[src/rtl/accel_pkg.sv]
// rtl/accel_pkg.sv - shared types, field positions and saturation helper for accel_core_p
package accel_pkg;

    localparam int INSTR_W = 16;
    localparam int OP_HI   = 15;
    localparam int OP_LO   = 12;
    localparam int ARG_HI  = 11;
    localparam int ARG_LO  = 0;

    typedef enum logic [3:0] {
        OP_NOP   = 4'h0,
        OP_LOAD  = 4'h1,
        OP_STORE = 4'h2,
        OP_ADD   = 4'h3,
        OP_SUB   = 4'h4,
        OP_MUL   = 4'h5,
        OP_LDI   = 4'h6,
        OP_JMP   = 4'h7,
        OP_JZ    = 4'h8,
        OP_JNEG  = 4'h9,
        OP_MAX   = 4'hA,
        OP_CLR   = 4'hB,
        OP_HALT  = 4'hF
    } opcode_e;

    typedef enum logic [2:0] {
        S_IDLE   = 3'd0,
        S_FETCH  = 3'd1,
        S_DECODE = 3'd2,
        S_EXEC   = 3'd3,
        S_HALT   = 3'd4
    } state_e;

    // Clamp a wide signed value into the signed range of a w-bit word.
    // Callers detect overflow by comparing the result with the input.
    function automatic logic signed [63:0] sat_clamp(input logic signed [63:0] v, input int w);
        logic signed [63:0] hi;
        logic signed [63:0] lo;
        hi = (64'sd1 <<< (w - 1)) - 64'sd1;
        lo = -hi - 64'sd1;
        if (v > hi) begin
            return hi;
        end
        if (v < lo) begin
            return lo;
        end
        return v;
    endfunction

endpackage

[src/rtl/accel_alu.sv]
// rtl/accel_alu.sv - combinational ADD/SUB/MUL/MAX with saturate-or-wrap and overflow flag
module accel_alu
    import accel_pkg::*;
#(
    parameter int DATA_W = 16,
    parameter bit SAT_EN = 1'b1
) (
    input  opcode_e                   op,
    input  logic signed [DATA_W-1:0]  a,
    input  logic signed [DATA_W-1:0]  b,
    output logic signed [DATA_W-1:0]  result,
    output logic                      ovf
);

    logic signed [63:0] a_w;
    logic signed [63:0] b_w;
    logic signed [63:0] full;
    logic signed [63:0] clamped;

    // Compute the exact result at 64 bits (enough for a 32x32 product), then fit it to DATA_W.
    always_comb begin
        a_w = 64'(a);
        b_w = 64'(b);
        case (op)
            OP_ADD:  full = a_w + b_w;
            OP_SUB:  full = a_w - b_w;
            OP_MUL:  full = a_w * b_w;
            OP_MAX:  full = (a_w > b_w) ? a_w : b_w;
            default: full = a_w;
        endcase
        clamped = sat_clamp(full, DATA_W);
        ovf     = (clamped != full);
        result  = SAT_EN ? clamped[DATA_W-1:0] : full[DATA_W-1:0];
    end

endmodule

[src/rtl/accel_core_p.sv]
// rtl/accel_core_p.sv - parametrised accumulator machine with host load/readback and start/done handshake
module accel_core_p
    import accel_pkg::*;
#(
    parameter int DATA_W     = 16,
    parameter int DMEM_DEPTH = 32,
    parameter int IMEM_DEPTH = 64,
    parameter bit SAT_EN     = 1'b1
) (
    input  logic                          clk,
    input  logic                          rst,
    input  logic                          start,
    output logic                          busy,
    output logic                          done,
    output logic                          err,
    output logic                          ovf,
    input  logic                          prog_we,
    input  logic [$clog2(IMEM_DEPTH)-1:0] prog_addr,
    input  logic [INSTR_W-1:0]            prog_wdata,
    input  logic                          dmem_we,
    input  logic [$clog2(DMEM_DEPTH)-1:0] dmem_addr,
    input  logic [DATA_W-1:0]             dmem_wdata,
    output logic [DATA_W-1:0]             dmem_rdata,
    output logic [DATA_W-1:0]             acc_out,
    output logic [$clog2(IMEM_DEPTH)-1:0] pc_out
);

    localparam int IAW = $clog2(IMEM_DEPTH);
    localparam int DAW = $clog2(DMEM_DEPTH);

    state_e                    state;
    state_e                    state_nxt;
    logic [IAW-1:0]            pc;
    logic signed [DATA_W-1:0]  acc;
    logic signed [DATA_W-1:0]  dmem_q;
    logic signed [DATA_W-1:0]  alu_res;
    logic                      alu_ovf;
    logic [INSTR_W-1:0]        imem_q;
    logic [INSTR_W-1:0]        instr;
    logic [INSTR_W-1:0]        imem [IMEM_DEPTH];
    logic [DATA_W-1:0]         dmem [DMEM_DEPTH];
    opcode_e                   op;
    logic                      illegal;
    logic                      host_ok;
    logic                      core_store;
    logic                      dmem_wr;
    logic [DAW-1:0]            dmem_wa;
    logic [DATA_W-1:0]         dmem_wd;
    logic [IAW-1:0]            target;

    assign op      = opcode_e'(instr[OP_HI:OP_LO]);
    assign illegal = instr[OP_HI:OP_LO] inside {4'hC, 4'hD, 4'hE};
    assign target  = instr[IAW-1:0];

    // Host access is only honoured while the core is parked; reset also drops any write in flight.
    assign host_ok    = !rst && (state == S_IDLE || state == S_HALT);
    assign core_store = !rst && (state == S_EXEC) && (op == OP_STORE);
    assign dmem_wr    = core_store || (host_ok && dmem_we);
    assign dmem_wa    = core_store ? instr[DAW-1:0] : dmem_addr;
    assign dmem_wd    = core_store ? acc : dmem_wdata;

    assign acc_out = acc;
    assign pc_out  = pc;

    accel_alu #(
        .DATA_W (DATA_W),
        .SAT_EN (SAT_EN)
    ) u_alu (
        .op     (op),
        .a      (acc),
        .b      (dmem_q),
        .result (alu_res),
        .ovf    (alu_ovf)
    );

    // State register.
    always_ff @(posedge clk) begin
        if (rst) begin
            state <= S_IDLE;
        end else begin
            state <= state_nxt;
        end
    end

    // Next-state and handshake outputs; every instruction walks FETCH -> DECODE -> EXEC.
    always_comb begin
        state_nxt = state;
        busy      = 1'b0;
        done      = 1'b0;
        case (state)
            S_IDLE: begin
                if (start) state_nxt = S_FETCH;
            end
            S_FETCH: begin
                busy      = 1'b1;
                state_nxt = S_DECODE;
            end
            S_DECODE: begin
                busy      = 1'b1;
                state_nxt = S_EXEC;
            end
            S_EXEC: begin
                busy      = 1'b1;
                state_nxt = (op == OP_HALT || illegal) ? S_HALT : S_FETCH;
            end
            S_HALT: begin
                done = 1'b1;
                if (start) state_nxt = S_FETCH;
            end
            default: state_nxt = S_IDLE;
        endcase
    end

    // Architectural state: pc, accumulator and the sticky flags.
    always_ff @(posedge clk) begin
        if (rst) begin
            pc  <= '0;
            acc <= '0;
            ovf <= 1'b0;
            err <= 1'b0;
        end else begin
            case (state)
                S_IDLE, S_HALT: begin
                    if (start) begin
                        pc  <= '0;
                        acc <= '0;
                        ovf <= 1'b0;
                        err <= 1'b0;
                    end
                end
                S_EXEC: begin
                    pc <= pc + IAW'(1);
                    case (op)
                        OP_NOP, OP_STORE: ;
                        OP_LOAD: acc <= dmem_q;
                        OP_ADD, OP_SUB, OP_MUL, OP_MAX: begin
                            acc <= alu_res;
                            ovf <= ovf | alu_ovf;
                        end
                        OP_LDI:  acc <= DATA_W'($signed(instr[ARG_HI:ARG_LO]));
                        OP_JMP:  pc <= target;
                        OP_JZ:   if (acc == '0) pc <= target;
                        OP_JNEG: if (acc[DATA_W-1]) pc <= target;
                        OP_CLR:  acc <= '0;
                        OP_HALT: pc <= pc;
                        default: begin
                            pc  <= pc;
                            err <= 1'b1;
                        end
                    endcase
                end
                default: ;
            endcase
        end
    end

    // Instruction memory: host write port, synchronous read at pc during FETCH, latch in DECODE.
    always_ff @(posedge clk) begin
        if (host_ok && prog_we) begin
            imem[prog_addr] <= prog_wdata;
        end
        if (state == S_FETCH) begin
            imem_q <= imem[pc];
        end
        if (state == S_DECODE) begin
            instr <= imem_q;
        end
    end

    // Data memory: single write port shared by host and STORE; core operand read in DECODE.
    always_ff @(posedge clk) begin
        if (dmem_wr) begin
            dmem[dmem_wa] <= dmem_wd;
        end
        if (state == S_DECODE) begin
            dmem_q <= dmem[imem_q[DAW-1:0]];
        end
    end

    // Host readback register; frozen while the core runs so the host sees a stable value.
    always_ff @(posedge clk) begin
        if (rst) begin
            dmem_rdata <= '0;
        end else if (!busy) begin
            dmem_rdata <= dmem[dmem_addr];
        end
    end

endmodule

[config.mk]
export PLATFORM = asap7
export DESIGN_NAME = accel_core_p
export DESIGN_NICKNAME = d
export VERILOG_FILES = /design/src/rtl/accel_pkg.sv /design/src/rtl/accel_alu.sv /design/src/rtl/accel_core_p.sv
export SDC_FILE = /design/constraint.sdc
export NUM_CORES = 2
export LEC_CHECK = 0
export ABC_AREA = 1
export CELL_PAD_IN_SITES_DETAIL_PLACEMENT = 2
export CELL_PAD_IN_SITES_GLOBAL_PLACEMENT = 2
export CORE_ASPECT_RATIO = 1.25
export CORE_MARGIN = 1
export CORE_UTILIZATION = 31
export CORNER = BC
export CTS_CLUSTER_DIAMETER = 25
export CTS_CLUSTER_SIZE = 20
export DETAILED_ROUTE_END_ITERATION = 6
export DONT_BUFFER_PORTS = 1
export PLACE_DENSITY = 0.66
export SLEW_MARGIN = 15
export SYNTH_ARGS = -nofsm -noshare
export SYNTH_HDL_FRONTEND = slang
export SYNTH_SLANG_ARGS = --single-unit
[constraint.sdc]
# times in ps, capacitances in fF
create_clock -name clk -period 710 [get_ports clk]
set_clock_uncertainty 15 [all_clocks]
set_input_delay 142 -clock clk [delete_from_list [all_inputs] [get_ports clk]]
set_output_delay 142 -clock clk [all_outputs]
set_load 1 [all_outputs]
==> flow_metrics.tcl <==
set metrics [dict create \
    drc 0 \
    status "finished with violations" \
    synth_area_sq_um 1360 \
    drive_gt1_share_pct 24.8 \
    yosys_register_bits 1627 \
    diodes 0 \
    period_needed_ps 752 \
    rows 273 \
    synthFlopType "DFFHQNx1" \
    tritoncts "done" \
    syn2layout_area_growth_pct 4.10 \
    finalWeightedCongestion 0.595 \
    cp_slowest_cell "FAx1" \
    fin_crit_sh_pct 106 \
    power_uw 13100 \
    ant_nets 0 \
    clockRootBuffer "BUFx16f" \
    seq_area_frac_synth_pct 35.0 \
    fin_ws_ps -42.1 \
    cts_hold_buf 0 \
    p_clk_share_pct 23.4 \
    vias 104000 \
    wl_m3_um 25200 \
    grt_use_total_pct 11.5 \
    die_h_um 75.9 \
    worst_pin_slew_ps 416 \
    syn_avg_cell_area_sq_um 0.121 \
    drt-vias-per-instance 8.87 \
    port-buffer-count 0 \
    peakVddDrop_uv 3950 \
    cpPeakStageDelay_ps 67 \
    slew_headroom_pct -30.1 \
    m2_length_um 17400 \
    worstPathMaxFanout 8 \
    m4_length_um 2760 \
    routed_wl_um 46500 \
    crit_type "register to register" \
    setup_viol 16 \
    drv_slew 129 \
    p_leak_uw 0.986 \
    end_kind "register" \
    dpl.hpwl_um 29600 \
    crit_path_start_kind "register" \
    wl_per_cell_um 3.98 \
    p_seq_share_pct 36.2 \
    cts_buffer_depth 4 \
    max_freq_ghz 1.33 \
    pin_count 90 \
    yosys_warnings 1 \
    die_area_sq_um 4640 \
    rsz0062_at_grt "true" \
    fp.coreArea_sq_um 4360 \
    path_clk_slew_ps 18 \
    cp_data_required_time_ps 776 \
    hold_viol 0 \
    clock_latency_ps 101 \
    htreeDepth 3 \
    post-route-util_pct 32.4 \
    worst-endpoint-arrival_ps 818 \
    finalSetupTns_ps -595 \
    drt_iter0_markers 1959 \
    die_w_um 61.2 \
    intPower_uw 8660 \
    power_frac_comb_pct 40.4 \
    synth.distinct_cells 47 \
    cts.sinks 1627 \
    synth_nets 11500 \
    power.density_nw_per_um2 9290 \
    grt_max_degree 262 \
    worstHoldPathType "register to register" \
    synthesis.instances 11200 \
    async_reset_ff_share_pct 0 \
    grt_first_pass_wirelength_um 64900 \
    overflow 0 \
    violations "max-slew violations, negative setup slack" \
    firstDrtPassIters 6 \
    p_sw_share_pct 34.0 \
    switchingPower_uw 4460 \
    start_util_pct 31.1 \
    nets 11100 \
    grt_pass1_vias 97300 \
    maxCapViolCount 0 \
    highest_layer "M7" \
    cts_made_buffers 95 \
]
## power groups by stage
stage	Sequential, uW	Combinational (uW)	Clock [uW]
floorplan	4750	4150	0
global placement	4850	5040	0
detailed placement	4870	5100	0
CTS	4750	5210	3090
global route	4770	5490	3180
finish	4750	5310	3070
## cells in the mapped netlist, types with 174 or more instances
library cell,instances,area share [%]
INVx1,985,3.2
AO21x1,2289,15
AND2x2,188,1.2
BUFx2,1049,5.6
OA21x2,1333,10
OAI21x1,476,4.1
NAND2x1,922,5.9
AND3x1,559,3.6
DFFHQNx1,1627,35
AO221x1,174,1.9
AOI21x1,213,1.8
FAx1,231,3.5
NOR2x1,589,3.8
## kinds of logic (layout without fill, tap and decap cells)
family	after synthesis	in the layout	synth area share, %
simple gates	2336	2336	15.3
xor+xnor	161	161	1.91
flops	1627	1627	35.0
compound gates	4746	4746	35.2
buf+inv	2062	1759	9.08
fa+ha+maj	239	239	3.55
## per-layer routing
| layer | GRT usage (%) | up-vias |
|---|---|---|
| M1 | - | 36400 |
| M2 | 25.0 | 62200 |
| M3 | 26.9 | 4541 |
| M4 | 1.36 | 456 |
| M5 | 1.75 | 4 |
| M6 | 0 | 2 |
| M7 | 0 | - |
## worst max-delay path: cells and delay by family (launching register included)
family / cells / cell delay [ps]
and+or+nand+nor: 11 / 151
adders and majority gates: 4 / 195
xor gates and xnor gates: 3 / 76
DFF: 1 / 44
AOI/OAI and AO/OA: 7 / 102
buffers and inverters: 9 / 140
## final timing paths
check / from / end / slack, ps / cells after the start
min: imem_q[8] / imem_q[8] / 21 / 1
max: dmem_q[1] / acc_out[0] / -42 / 34
min reg2reg: imem_q[8] / imem_q[8] / 21 / 1
max reg2reg: dmem_q[1] / acc_out[0] / -42 / 34
## timing repair
item                                    in CTS  in global routing
cloned                                       1                  0
pin swaps                                   92                 42
setup buffers                               60                 30
resized for setup                           67                 24
endpoints found under the setup margin      16                 17
## flip-flops by register name, summed over array words and instances, names as in the netlist
name,cells
state,3
ovf,1
err,1
dmem_q,16
acc_out,16
instr,16
dmem,512
pc_out,6
imem_q,16
dmem_rdata,16
imem,1024
## layout by cell type (no fill, tap or decap), types with 11 or more instances in the layout
| cell type | count |
|---|---|
| AND2x2 | 187 |
| AND3x1 | 556 |
| AO21x1 | 2287 |
| AO221x1 | 174 |
| AO22x1 | 17 |
| AO32x1 | 55 |
| AOI21x1 | 213 |
| AOI221x1 | 20 |
| AOI22x1 | 12 |
| BUFx16f | 12 |
| BUFx2 | 11 |
| BUFx24 | 89 |
| BUFx3 | 549 |
| BUFx6f | 97 |
| DFFHQNx1 | 1614 |
| FAx1 | 231 |
| INVx1 | 953 |
| INVx2 | 24 |
| INVx3 | 13 |
| NAND2x1 | 907 |
| NAND2x2 | 21 |
| NOR2x1 | 571 |
| NOR2x2 | 27 |
| OA211x2 | 88 |
| OA21x2 | 1333 |
| OA22x2 | 29 |
| OAI21x1 | 476 |
| OAI22x1 | 29 |
| OR3x1 | 21 |
| XNOR2x2 | 12 |
| XOR2x2 | 146 |
## per-stage QoR
stage | instance area (sq um) | hold slack [ps] | cells | setup slack [ps]
2_1_floorplan | 1360 | 19.0 | 11200 | -28.9
3_3_place_gp | 1350 | 20.6 | 11500 | -51.3
3_5_place_dp | 1350 | 20.9 | 11500 | -48.5
4_1_cts | 1410 | 4.44 | 11700 | -26.0
5_1_grt | 1410 | 14.4 | 11700 | -58.1
6_report | 1410 | 20.9 | 11700 | -42.1
## cell type report
class / instances / area (sq um)
inverters: 992 / 44.3
well taps: 821 / 23.9
clock inverters: 4 / 1.37
flip-flops and latches: 1627 / 475
fillers: 23600 / 2950
repair buffers: 656 / 65.0
multi-input cells: 7482 / 761
clock buffers: 107 / 41.7
No activity file was read; power rests on OpenSTA's default activity.
